File: src/rtl/acc_store_ctrl.sv
// acc_store_ctrl: writes a snapshot of the accumulator to data memory over a
// request/acknowledge bus. It keeps one command in flight and one pending, and
// aborts a write that is never acknowledged.
//
// All registers update on the falling edge of clock. reset is asynchronous and
// active-low.
//
// Ports:
//   clock, reset          falling-edge clock, async active-low reset
//   StoreReq              one-cycle store command strobe
//   StoreAddr             target address, valid with StoreReq
//   ACCDataIn             accumulator data to store
//   ACCNegIn, ACCZeroIn   accumulator flags, captured with the command
//   MemAck                memory write acknowledge, only honoured in REQ
//   MemReq, MemWr         memory write request (MemWr mirrors MemReq)
//   MemAddr, MemDataOut   write address and data (data is 0 when MemReq is low)
//   StoreBusy             a transaction is in flight or pending
//   StoreFull             pending slot occupied
//   StoreDone             one-cycle pulse, write acknowledged
//   StoreErr              one-cycle pulse, write aborted on timeout
//   StoreRej              one-cycle pulse, command dropped because slot full
//   FlagNeg, FlagZero     flags captured with the last issued store
module acc_store_ctrl #(
  parameter int unsigned DataWidth     = 32,
  parameter int unsigned AddrWidth     = 32,
  parameter int unsigned TimeoutCycles = 15
) (
  input  logic                 clock,
  input  logic                 reset,
  input  logic                 StoreReq,
  input  logic [AddrWidth-1:0] StoreAddr,
  input  logic [DataWidth-1:0] ACCDataIn,
  input  logic                 ACCNegIn,
  input  logic                 ACCZeroIn,
  input  logic                 MemAck,
  output logic                 MemReq,
  output logic                 MemWr,
  output logic [AddrWidth-1:0] MemAddr,
  output logic [DataWidth-1:0] MemDataOut,
  output logic                 StoreBusy,
  output logic                 StoreFull,
  output logic                 StoreDone,
  output logic                 StoreErr,
  output logic                 StoreRej,
  output logic                 FlagNeg,
  output logic                 FlagZero
);

  localparam int unsigned CntWidth = 8;
  // Last counter value before the abort edge: the edge that would move the
  // counter to TimeoutCycles is the one that aborts.
  localparam logic [CntWidth-1:0] CntLast = CntWidth'(TimeoutCycles - 1);

  typedef enum logic [1:0] {
    IDLE = 2'd0,
    REQ  = 2'd1,
    DONE = 2'd2
  } state_e;

  state_e state_q, state_d;

  // FSM decisions shared with the datapath
  logic issue_new_c;   // IDLE with empty slot: command goes straight to the bus
  logic issue_pend_c;  // pending slot moves to the bus this edge
  logic ack_hit_c;
  logic timeout_hit_c;

  // Pending slot
  logic                 pend_valid_q, pend_valid_d;
  logic [AddrWidth-1:0] pend_addr_q,  pend_addr_d;
  logic [DataWidth-1:0] pend_data_q,  pend_data_d;
  logic                 pend_neg_q,   pend_neg_d;
  logic                 pend_zero_q,  pend_zero_d;

  // Timeout counter
  logic [CntWidth-1:0]  cnt_q, cnt_d;

  // Output registers
  logic                 mem_req_q,  mem_req_d;
  logic [AddrWidth-1:0] mem_addr_q, mem_addr_d;
  logic [DataWidth-1:0] mem_data_q, mem_data_d;
  logic                 busy_q,     busy_d;
  logic                 done_q,     done_d;
  logic                 err_q,      err_d;
  logic                 rej_q,      rej_d;
  logic                 flag_neg_q, flag_neg_d;
  logic                 flag_zero_q, flag_zero_d;

  logic slot_capture_c;
  logic reject_c;

  // State and datapath registers
  always_ff @(negedge clock or negedge reset) begin
    if (!reset) begin
      state_q      <= IDLE;
      pend_valid_q <= 1'b0;
      pend_addr_q  <= '0;
      pend_data_q  <= '0;
      pend_neg_q   <= 1'b0;
      pend_zero_q  <= 1'b0;
      cnt_q        <= '0;
      mem_req_q    <= 1'b0;
      mem_addr_q   <= '0;
      mem_data_q   <= '0;
      busy_q       <= 1'b0;
      done_q       <= 1'b0;
      err_q        <= 1'b0;
      rej_q        <= 1'b0;
      flag_neg_q   <= 1'b0;
      flag_zero_q  <= 1'b0;
    end else begin
      state_q      <= state_d;
      pend_valid_q <= pend_valid_d;
      pend_addr_q  <= pend_addr_d;
      pend_data_q  <= pend_data_d;
      pend_neg_q   <= pend_neg_d;
      pend_zero_q  <= pend_zero_d;
      cnt_q        <= cnt_d;
      mem_req_q    <= mem_req_d;
      mem_addr_q   <= mem_addr_d;
      mem_data_q   <= mem_data_d;
      busy_q       <= busy_d;
      done_q       <= done_d;
      err_q        <= err_d;
      rej_q        <= rej_d;
      flag_neg_q   <= flag_neg_d;
      flag_zero_q  <= flag_zero_d;
    end
  end

  // Next-state logic
  always_comb begin
    state_d       = state_q;
    issue_new_c   = 1'b0;
    issue_pend_c  = 1'b0;
    ack_hit_c     = 1'b0;
    timeout_hit_c = 1'b0;
    unique case (state_q)
      IDLE: begin
        // A slot filled during the DONE turnaround is drained from IDLE.
        if (pend_valid_q) begin
          state_d      = REQ;
          issue_pend_c = 1'b1;
        end else if (StoreReq) begin
          state_d     = REQ;
          issue_new_c = 1'b1;
        end
      end
      REQ: begin
        if (MemAck) begin
          state_d   = DONE;
          ack_hit_c = 1'b1;
        end else if (cnt_q == CntLast) begin
          state_d       = DONE;
          timeout_hit_c = 1'b1;
        end
      end
      DONE: begin
        if (pend_valid_q) begin
          state_d      = REQ;
          issue_pend_c = 1'b1;
        end else begin
          state_d = IDLE;
        end
      end
      default: state_d = IDLE;
    endcase
  end

  // Datapath and output next values
  always_comb begin
    pend_addr_d = pend_addr_q;
    pend_data_d = pend_data_q;
    pend_neg_d  = pend_neg_q;
    pend_zero_d = pend_zero_q;
    mem_addr_d  = mem_addr_q;
    flag_neg_d  = flag_neg_q;
    flag_zero_d = flag_zero_q;
    cnt_d       = cnt_q;

    // The slot accepts a command when empty, or when it is being drained now.
    slot_capture_c = StoreReq && !issue_new_c && (!pend_valid_q || issue_pend_c);
    reject_c       = StoreReq && pend_valid_q && !issue_pend_c;

    pend_valid_d = (pend_valid_q && !issue_pend_c) || slot_capture_c;
    if (slot_capture_c) begin
      pend_addr_d = StoreAddr;
      pend_data_d = ACCDataIn;
      pend_neg_d  = ACCNegIn;
      pend_zero_d = ACCZeroIn;
    end

    // Bus data is driven only while requesting; otherwise forced to zero.
    mem_data_d = (state_d == REQ) ? mem_data_q : '0;
    if (issue_new_c) begin
      mem_addr_d  = StoreAddr;
      mem_data_d  = ACCDataIn;
      flag_neg_d  = ACCNegIn;
      flag_zero_d = ACCZeroIn;
    end else if (issue_pend_c) begin
      mem_addr_d  = pend_addr_q;
      mem_data_d  = pend_data_q;
      flag_neg_d  = pend_neg_q;
      flag_zero_d = pend_zero_q;
    end

    // Counter clears on every entry to REQ and counts unacknowledged edges.
    if (state_d == REQ && state_q != REQ) begin
      cnt_d = '0;
    end else if (state_d == REQ && state_q == REQ) begin
      cnt_d = cnt_q + CntWidth'(1);
    end

    mem_req_d = (state_d == REQ);
    busy_d    = (state_d != IDLE) || pend_valid_d;
    done_d    = ack_hit_c;
    err_d     = timeout_hit_c;
    rej_d     = reject_c;
  end

  assign MemReq     = mem_req_q;
  assign MemWr      = mem_req_q;
  assign MemAddr    = mem_addr_q;
  assign MemDataOut = mem_data_q;
  assign StoreBusy  = busy_q;
  assign StoreFull  = pend_valid_q;
  assign StoreDone  = done_q;
  assign StoreErr   = err_q;
  assign StoreRej   = rej_q;
  assign FlagNeg    = flag_neg_q;
  assign FlagZero   = flag_zero_q;

endmodule

File: config.mk
export PLATFORM = ihp-sg13g2
export DESIGN_NAME = acc_store_ctrl
export DESIGN_NICKNAME = d
export VERILOG_FILES = /design/src/rtl/acc_store_ctrl.sv
export SDC_FILE = /design/constraint.sdc
export NUM_CORES = 1
export LEC_CHECK = 0
export ABC_AREA = 1
export BUFFER_PORTS_ARGS = -buffer_cell sg13g2_buf_4
export CORE_MARGIN = 20
export CORE_UTILIZATION = 58
export DETAILED_ROUTE_END_ITERATION = 10
export GPL_ROUTABILITY_DRIVEN = 0
export PLACE_DENSITY_LB_ADDON = 0.1
export REMOVE_ABC_BUFFERS = 1
export SETUP_SLACK_MARGIN = 0.5
export SLEW_MARGIN = 0
export SYNTH_ARGS = -nofsm -noshare
export SYNTH_HDL_FRONTEND = slang
export SYNTH_SLANG_ARGS = --single-unit
File: constraint.sdc
create_clock -name clock -period 2.8 [get_ports clock]
set_clock_uncertainty 0.2 [all_clocks]
set_input_delay 0.56 -clock clock [delete_from_list [all_inputs] [get_ports clock]]
set_output_delay 0.56 -clock clock [all_outputs]
set_load 0.02 [all_outputs]
==> reports/summary.txt, run 1 <==
Register area share after synthesis: 65.2%
Post-CTS sizing: 278
Placed insts: 732
Row count: 35
Stop err: [ERROR DPL-0038] Utilization greater than 100%, impossible to legalize
Stop stage: 4_1_cts
CTS sink count: 147
Synth Register Bits: 147
Cell with the most instances after synthesis: dfrbpq_1
Top_reg_cell synth: dfrbpq_1
Share of the synthesized area in the top cell type: 65.2%
CTS Buf Count: 49
Status: did not finish
Syn_area_per_cell: 20.9 sq um
Cell Area, Synth: 11000 sq um
Synth unique cells: 23
Max H-tree Level: 5
Hold-fix buffers at CTS: 0
Post-CTS setup buffer count: 65
Top cells by area, synth: dfrbpq_1 (65%), mux2_1 (9.0%), a22oi_1 (6.5%)
Commonest cells post-synth: dfrbpq_1 (147), nand2_1 (92), a22oi_1 (66), mux2_1 (55), o21ai_1 (48)
Synth area leader: dfrbpq_1
Hpwl dp: 17.6 mm
DP Area: 13900 sq um
Root buffer cell: buf_4
CTS max path bufs: 3
Die width: 178 um
Initial Utilization: 60.6%
Die Height: 178 um
Port Buffer Count: 142
Syn Inst Count: 528
I/O pins: 143
Yosys warns: 1
[metrics by stage]
stage,util (%),setup slack (ps)
after floorplan,-,-2500
after global placement,76.4,-264
after detailed placement,76.4,-324
[logic make-up after synthesis]
family | count (synthesis) | synth area share [%]
compound gates | 119 | 10.8
xor+xnor | 2 | 0.263
buf+inv | 80 | 5.92
flops | 147 | 65.2
mux | 55 | 9.04
simple gates | 125 | 8.73
==> run 2, diff against run 1 <==
--- a/config.mk
+++ b/config.mk
@@ -8,12 +8,11 @@
 export ABC_AREA = 1
 export BUFFER_PORTS_ARGS = -buffer_cell sg13g2_buf_4
 export CORE_MARGIN = 20
-export CORE_UTILIZATION = 58
+export CORE_UTILIZATION = 40
 export DETAILED_ROUTE_END_ITERATION = 10
 export GPL_ROUTABILITY_DRIVEN = 0
-export PLACE_DENSITY_LB_ADDON = 0.1
+export PLACE_DENSITY_LB_ADDON = 0.15
 export REMOVE_ABC_BUFFERS = 1
-export SETUP_SLACK_MARGIN = 0.5
 export SLEW_MARGIN = 0
 export SYNTH_ARGS = -nofsm -noshare
 export SYNTH_HDL_FRONTEND = slang
==> run 2 against run 1 <==
Against the previous run:
- the flow now finishes, with violations (max-fanout violations, negative setup slack)
- synthesized area unchanged
- synthesized cell count unchanged
==> reports/summary.txt, run 2 <==
Worst Path Required: 2040 ps
Vias in the first global route: 5684
Commonest non-fill, non-tap cell in the layout: inv_1
Worst-path cell chain: buf_8
Max cap viols: 0
Syn Inst Count: 528
Initial DRC Count: 179
Worst setup margin: -41.3 ps
Largest net degree at the start of global routing: 17
First-pass GRT wire length: 38.8 mm
Die Height: 206 um
Row count: 43
Routed WL: 25.0 mm
Die width: 206 um
RSZ-0062 raised after global routing: yes
Min-Delay Path Depth: 2
Status: complete, but fails checks
Placeable Area: 26900 sq um
CP Class: reg2out
Top cells by area, synth: dfrbpq_1 (65%), mux2_1 (9.0%), a22oi_1 (6.5%)
Max Transition Viols Final: 0
Crit. End Element: output port
Initial DRT Pass Iterations: 4
Register area share after synthesis: 65.2%
Wire length on Metal4: 226 um
Synth area leader: dfrbpq_1
Port Buffer Count: 142
Type of origin of the critical path: register
Worst VDD drop: 6170 uV
Hpwl dp: 17.5 mm
DP Area: 13900 sq um
ANT cells: 0
Leak Pwr: 765 nW
Crit-path slowest cell: dfrbpq_2
Initial Utilization: 41.0%
CP bufs+invs: 1
Syn_area_per_cell: 20.9 sq um
Via density: 5.20
Routed wire per std cell: 24.9 um
Fillers: 1279
Vias: 5236
CTS tree: done
R2r worst-path depth: 8
Share of the synthesized area in the top cell type: 65.2%
Yosys warns: 1
Cell Area, Synth: 11000 sq um
# nets final: 1065
Synth unique cells: 23
Wire length on Metal3: 11.2 mm
Metal2 WL: 13.6 mm
I/O pins: 143
Grt total ovfl: 0
Synth Register Bits: 147
TNS Setup: -1030 ps
Worst slew pin tran: 318 ps
Top_reg_cell synth: dfrbpq_1
Final Hold Fails: 0
Die ar.: 42500 sq um
CP top delay family: flip-flops
Crit-path max FO: 3
Data arrival, critical path: 2080 ps
Post-layout util: 65.1%
Root buffer cell: buf_8
Cell with the most instances after synthesis: dfrbpq_1
Most frequent cells in the layout: inv_1 (204), buf_8 (132), buf_1 (113), nand2_1 (92), dfrbpq_1 (76)
Residual DRC: 0
Total GRT Usage: 7.99%
Layout area overhead: 58.8%
# Taps: 0
Stages on worst setup path: 1
Final Setup Violations: 73
CTS Buf Count: 49
Final Cell Area: 17500 sq um
Dpl ws: -548 ps
Worst-path clk slew: 20 ps
CTS sink count: 147
Max-fanout violation count: 1
Antenna violations before repair: 0
Worst Hold Class: reg2reg
Clock latency on the worst-skew pair: 400 ps
Final ANT Viol Nets: 0
Max H-tree Level: 5
Commonest cells post-synth: dfrbpq_1 (147), nand2_1 (92), a22oi_1 (66), mux2_1 (55), o21ai_1 (48)
Failing checks: max-fanout violations, negative setup slack
CTS max path bufs: 3
P per Cell Area: 580 nW/um^2
Slowest stage delay, CP: 210 ps
Fraction of layout cells with a size suffix above 1: 31.4%
Slew Limit Headroom: 87.3%
==> run 2: cell counts after synthesis <==
No cell type changed its count.
==> run 2: layout make-up <==
cell class / count / area (sq um) / area share [%]
Sequential cell: 147 / 7330 / 41.8
Timing Repair Buffer: 302 / 4380 / 25.0
Multi-Input combinational cell: 301 / 3190 / 18.2
Clock buffer: 49 / 1500 / 8.58
Clock inverter: 160 / 871 / 4.97
Inverter: 47 / 261 / 1.49
==> run 2: per-stage QoR <==
step	hold WS (ps)	power (mW)	instances
detailed placement	79.6	6.85	738
CTS	91.8	10.2	992
global placement	77.0	6.80	734
global route	103	10.7	1006
floorplan	69.0	5.78	496
finish	91.5	10.2	1006
==> run 2: cells by family (layout without fill, tap and decap cells) <==
family	count (synthesis)	count (layout)	synth area share [%]
flops	147	147	65.2
mux	55	55	9.04
compound gates	119	119	10.8
buf+inv	80	558	5.92
xor+xnor	2	2	0.263
simple gates	125	125	8.73
==> run 2: where the power goes <==
group          total, mW  switching (mW)  internal, mW
sequential          4.53           0.368          4.16
combinational       2.71            1.10          1.60
clock               2.94            1.07          1.87
total               10.2            2.54          7.64
==> run 2: timing repair <==
item                                    4_1_cts  5_1_grt
pin swaps                                     0        0
endpoints found under the setup margin       78       73
gates resized for setup                     143        3
hold buffers                                  0        0
setup buffers                                47       14
endpoints found under the hold margin         0        0
==> run 2: metal layers <==
| layer | vias to the layer above | part of all wire, % | GRT usage, % |
|---|---|---|---|
| Metal3 | 44 | 45 | 13.0 |
| Metal2 | 2314 | 54 | 19.5 |
| Metal4 | 0 | 0.90 | 0.0952 |
| Metal1 | 2878 | - | - |
| Metal5 | - | 0 | 0 |
==> run 2: path summary, 6_finish.rpt <==
path	startpoint	endpoint	slack [ps]
worst max-delay path	state_q[0]	MemWr	-40
max in group asynchronous	reset	cnt_q[4]	90
worst min register to register	pend_addr_q[27]	pend_addr_q[27]	90
worst max register to register	StoreFull	MemAddr[18]	1020
worst min-delay path	pend_addr_q[27]	pend_addr_q[27]	90
min in group asynchronous	reset	MemAddr[15]	1670
==> run 2: worst min-delay path: cells and delay by family, from the launching register on <==
kind | cells | cell delay, ps
AO/OA/AOI/OAI | 1 | 40
flip-flops | 1 | 170
AND/OR/NAND/NOR | 1 | 40
Note: power is estimated with default switching activity, not from simulation.
==> run 3, diff against run 2 <==
--- a/config.mk
+++ b/config.mk
@@ -5,7 +5,6 @@
 export SDC_FILE = /design/constraint.sdc
 export NUM_CORES = 1
 export LEC_CHECK = 0
-export ABC_AREA = 1
 export BUFFER_PORTS_ARGS = -buffer_cell sg13g2_buf_4
 export CORE_MARGIN = 20
 export CORE_UTILIZATION = 40
==> run 3 against run 2 <==
Against the previous run:
- the flow still finishes with violations (max-fanout violations, negative setup slack)
- register-to-register slack worse by 120 ps
- final cell count grew 4.7%
- flip-flop and latch count unchanged
- die area is 8.7% higher
- synthesized area up 11%
- design area rose by 4.6%
- sequential share of layout area is 1.9 points lower
==> reports/summary.txt, run 3 <==
Register area: 7330 sq um
Synth area leader: dfrbpq_1
Worst slew pin tran: 240 ps
Top layer in use: Metal4
Register area share after synthesis: 58.8%
Crit. End Element: output port
ANT cells: 0
Max cap viols: 0
Root buffer cell: buf_8
Dpl ws: -255 ps
Layout area overhead: 49.9%
Synth Register Bits: 147
Worst VDD drop: 5510 uV
Hold-fix buffers at CTS: 0
Final ANT Viol Nets: 0
Routed wire per std cell: 26.6 um
Die Height: 215 um
Min-Delay Path Depth: 2
Syn Inst Count: 588
Vias: 5808
RSZ-0062 raised after global routing: yes
Worst-path clk slew: 20 ps
Routed WL: 28.0 mm
Failing checks: max-fanout violations, negative setup slack
Slew Limit Headroom: 90.4%
Syn_area_per_cell: 20.8 sq um
Initial Utilization: 41.2%
Hpwl dp: 20.5 mm
FF-to-FF Start: StoreFull
DP Area: 14800 sq um
Die ar.: 46200 sq um
Leak Pwr: 887 nW
CP Class: reg2out
Final Hold Fails: 0
Wire length on Metal3: 11.7 mm
Slowest stage delay, CP: 230 ps
CP top delay family: flip-flops
Wire length on Metal4: 524 um
Port Buffer Count: 142
Worst Hold Class: reg2reg
Cell with the most instances after synthesis: dfrbpq_1
CTS sink count: 147
Synth unique cells: 27
CTS max path bufs: 3
Endpoint, Worst Hold: MemAddr[31]
Residual DRC: 0
Commonest cells post-synth: dfrbpq_1 (147), o21ai_1 (69), nor2b_1 (67), a22oi_1 (66), mux2_1 (66)
R2R Setup Slk: 900 ps
Top_reg_cell synth: dfrbpq_1
Worst setup margin: -77.7 ps
Initial DRT Pass Iterations: 4
Multi-input logic area: 4150 sq um
Total GRT Usage: 8.15%
Status: complete, but fails checks
Hold_sp: MemAddr[31]
CTS tree: done
First-pass GRT wire length: 43.4 mm
Via density: 5.52
Critical R2R Capture: MemDataOut[30]
Grt total ovfl: 0
Commonest non-fill, non-tap cell in the layout: inv_1
Placeable Area: 29700 sq um
Max Transition Viols Final: 0
Final Setup Violations: 70
Cell Area, Synth: 12200 sq um
Row count: 45
Antenna violations before repair: 0
CP bufs+invs: 1
Max-fanout violation count: 1
Metal2 WL: 15.7 mm
CTS Buf Count: 49
Final Cell Area: 18400 sq um
Fillers: 1512
Share of the synthesized area in the top cell type: 58.8%
Clock latency on the worst-skew pair: 390 ps
Max H-tree Level: 5
Most frequent cells in the layout: inv_1 (164), buf_8 (124), buf_1 (114), buf_4 (84), dfrbpq_1 (76)
R2r worst-path depth: 9
Worst-path cell chain: buf_8
Top cells by area, synth: dfrbpq_1 (59%), mux2_1 (9.8%), a22oi_1 (5.8%)
Crit-path max FO: 3
Worst Path Required: 2040 ps
Die width: 215 um
Data arrival, critical path: 2120 ps
# Taps: 0
Initial DRC Count: 225
# nets final: 1112
Type of origin of the critical path: register
Crit-path slowest cell: dfrbpq_2
Largest net degree at the start of global routing: 17
Yosys warns: 1
Vias in the first global route: 6236
P per Cell Area: 581 nW/um^2
I/O pins: 143
Fraction of layout cells with a size suffix above 1: 30.4%
-- run 3: cell count changes after synthesis, moves of 5 or more --
cell,delta
buf_8,+5
nand3_1,+25
nor2b_1,+64
mux2_1,+11
buf_1,+9
nand2_1,-51
inv_1,-40
buf_4,+6
xnor2_1,+5
o21ai_1,+21
buf_16,+5
-- run 3: how the worst max path moves through the flow --
stage	slack [ps]	end	depth (start not counted)	from
after global placement	-220	MemAddr[7]	6	StoreReq
after CTS	-110	MemReq	1	state_q[0]
after global routing	-130	MemWr	1	state_q[0]
after detailed placement	-250	MemDataOut[13]	6	StoreReq
final	-80	MemReq	1	state_q[0]
after floorplan	-2050	FlagNeg	4	StoreReq
-- run 3: what timing repair did --
action / 4_1_cts / 5_1_grt
cloned: 0 / 0
setup buffers: 42 / 12
pin swaps: 0 / 0
setup endpoints to repair: 73 / 73
gates resized for setup: 141 / 3
-- run 3: area by class of cell --
| cell class | instances | share of cell area, % |
|---|---|---|
| repair buffers | 312 | 24.4 |
| inverters | 4 | 0.119 |
| multi-input cells | 381 | 22.6 |
| clock buffers | 49 | 8.20 |
| flip-flops and latches | 147 | 39.9 |
| clock inverters | 160 | 4.75 |
-- run 3: stage by stage --
step                TNS (ps)  power, mW  hold WS (ps)  util, %  cells
floorplan            -245670       6.25          94.5        -    533
global placement      -22770       7.32          77.2     49.8    791
detailed placement    -26110       7.38          82.8     49.8    791
CTS                    -2440       10.7           102     61.4   1041
global route           -4250       11.2           109     61.7   1053
finish                  -906       10.7          98.4     61.7   1053
-- run 3: power breakdown --
group	total (mW)	internal [mW]	switching [mW]
clock network	2.92	1.87	1.05
logic	3.16	1.80	1.36
registers	4.58	4.19	0.394
total	10.7	7.86	2.80
-- run 3: worst register-to-register path, stage by stage, from the launching register on --
cell and delay [ps]:
dfrbpq_2 220, buf_1 180, buf_1 200, buf_1 200
buf_1 210, buf_1 170, buf_1 170, nor2b_1 60
a22oi_1 90, o21ai_1 70
-- run 3: metal layers --
| metal | vias to the layer above | GRT usage [%] |
|---|---|---|
| Metal5 | - | 0 |
| Metal4 | 0 | 0.145 |
| Metal3 | 86 | 12.5 |
| Metal2 | 2606 | 20.8 |
| Metal1 | 3116 | - |
-- run 3: logic make-up after synthesis --
group	count (synthesis)	synth area share [%]
AO/OA/AOI/OAI	137	11.1
XOR/XNOR	7	0.830
buffers and inverters	60	7.29
flip-flops	147	58.8
multiplexers	66	9.78
AND/OR/NAND/NOR	171	12.2
==> run 4, diff against run 3 <==
--- a/config.mk
+++ b/config.mk
@@ -7,7 +7,7 @@
 export LEC_CHECK = 0
 export BUFFER_PORTS_ARGS = -buffer_cell sg13g2_buf_4
 export CORE_MARGIN = 20
-export CORE_UTILIZATION = 40
+export CORE_UTILIZATION = 25
 export DETAILED_ROUTE_END_ITERATION = 10
 export GPL_ROUTABILITY_DRIVEN = 0
 export PLACE_DENSITY_LB_ADDON = 0.15
==> run 4 against run 3 <==
Against the previous run:
- the flow still finishes with violations (max-fanout violations, negative setup slack)
- final cell count fell by 0.19%
- flip-flop and latch count did not move
- power rose by 0.89%
- global-route usage fell by 2.3 points
- critical path depth did not move
- sequential share of layout area fell by 0.29 points
- hold slack improved by 1.6 ps
- first-iteration DRC count fell by 14%
- critical path type unchanged
- largest cell class unchanged
- largest power group unchanged
==> reports/summary.txt, run 4 (same netlist as run 3, synthesis figures left out) <==
Status: complete, but fails checks
Failing checks: max-fanout violations, negative setup slack
Grt total ovfl: 0
Antenna violations before repair: 0
CTS tree: done
Initial DRT Pass Iterations: 4
R2R Setup Slk: 590 ps
CTS sink count: 147
Final Setup Violations: 68
Final Hold Fails: 0
Routed WL: 30.0 mm
Leak Pwr: 1980 nW
Commonest non-fill, non-tap cell in the layout: inv_1
Worst-path cell chain: buf_8
ANT cells: 0
Placed insts: 795
Final ANT Viol Nets: 0
Crit-path slowest cell: dfrbpq_2
CP Class: reg2out
Initial DRC Count: 194
Routed wire per std cell: 28.5 um
Worst setup margin: -71.7 ps
Die width: 261 um
Max cap viols: 0
Die Height: 261 um
RSZ-0062 raised after global routing: yes
P per Cell Area: 582 nW/um^2
Hpwl dp: 21.8 mm
Data arrival, critical path: 2110 ps
Vias: 5695
Via density: 5.42
Most frequent cells in the layout: inv_1 (164), buf_8 (135), buf_1 (110), buf_4 (82), dfrbpq_1 (75)
Hold-fix buffers at CTS: 0
# Taps: 0
Crit. End Element: output port
Initial Utilization: 25.7%
CP top delay family: flip-flops
Die ar.: 68300 sq um
Post-layout util: 38.9%
Clock latency on the worst-skew pair: 400 ps
Register area: 7330 sq um
Type of origin of the critical path: register
First-pass GRT wire length: 45.7 mm
CP bufs+invs: 1
Worst-path clk slew: 30 ps
Max Transition Viols Final: 0
Post-Layout Cell Count: 1051
Hold_sp: MemAddr[0]
Worst Setup SP: state_q[0]
Largest net degree at the start of global routing: 17
Slew Limit Headroom: 90.1%
Placeable Area: 47600 sq um
Total GRT Usage: 5.86%
Worst Path Required: 2040 ps
FF-to-FF Start: StoreFull
Worst Hold Class: reg2reg
Fraction of layout cells with a size suffix above 1: 30.7%
Row count: 57
I/O pins: 143
Residual DRC: 0
Vias in the first global route: 6310
Slowest stage delay, CP: 230 ps
Crit-path max FO: 3
# nets final: 1110
Worst slew pin tran: 247 ps
Layout area overhead: 51.0%
Multi-input logic area: 4150 sq um
Worst VDD drop: 6320 uV
Port Buffer Count: 142
Max H-tree Level: 5
Fillers: 2981
Max-fanout violation count: 1
CTS max path bufs: 3
CTS Buf Count: 49
Root buffer cell: buf_8
run 4: cell types whose count changed in the layout (fill, tap and decap cells not counted):
cell / previous run / this run
buf_2: 21 / 14
buf_4: 84 / 82
buf_1: 114 / 110
buf_8: 124 / 135
dfrbpq_1: 76 / 75
dfrbpq_2: 71 / 72
run 4: final cells by class:
cell class	instances	area share, %
flip-flops and latches	147	39.7
repair buffers	310	24.9
multi-input cells	381	22.4
clock inverters	160	4.71
inverters	4	0.118
clock buffers	49	8.13
run 4: timing repair:
item / CTS / global route
gates resized for setup: 143 / 2
endpoints found under the setup margin: 73 / 73
pin swaps: 0 / 0
setup buffers: 37 / 11
run 4: metrics by stage:
stage	total power, mW	setup WS [ps]	hold slack, ps	area (sq um)	TNS (ps)
finish	10.8	-71.7	100	18500	-1550
global route	11.4	-155	108	18500	-6750
CTS	10.8	-128	100	18400	-3390
detailed placement	7.47	-275	80.0	15000	-29590
global placement	7.44	-285	79.7	15000	-30210
floorplan	6.25	-2050	94.5	11400	-245670
run 4: metal layers:
metal   wire length, um  part of all wire, %  GRT usage, %  up-vias
Metal1                -                    -             -     3122
Metal2            16200                   54          14.0     2546
Metal3            13600                   45          9.81       27
Metal4              115                 0.38             0        0
Metal5                0                    0             0        -
run 4: final timing paths:
path                                       end  cells past startpoint
worst max-delay path                    MemReq                      1
worst min register to register      MemAddr[0]                      2
max in group asynchronous       MemDataOut[20]                      3
worst min-delay path                MemAddr[0]                      2
min in group asynchronous          MemAddr[15]                      1
worst max register to register   MemDataOut[8]                     11
run 4: power breakdown:
part           internal, mW  switching, mW
combinational          1.83           1.39
clock                  1.87           1.08
sequential             4.19          0.386
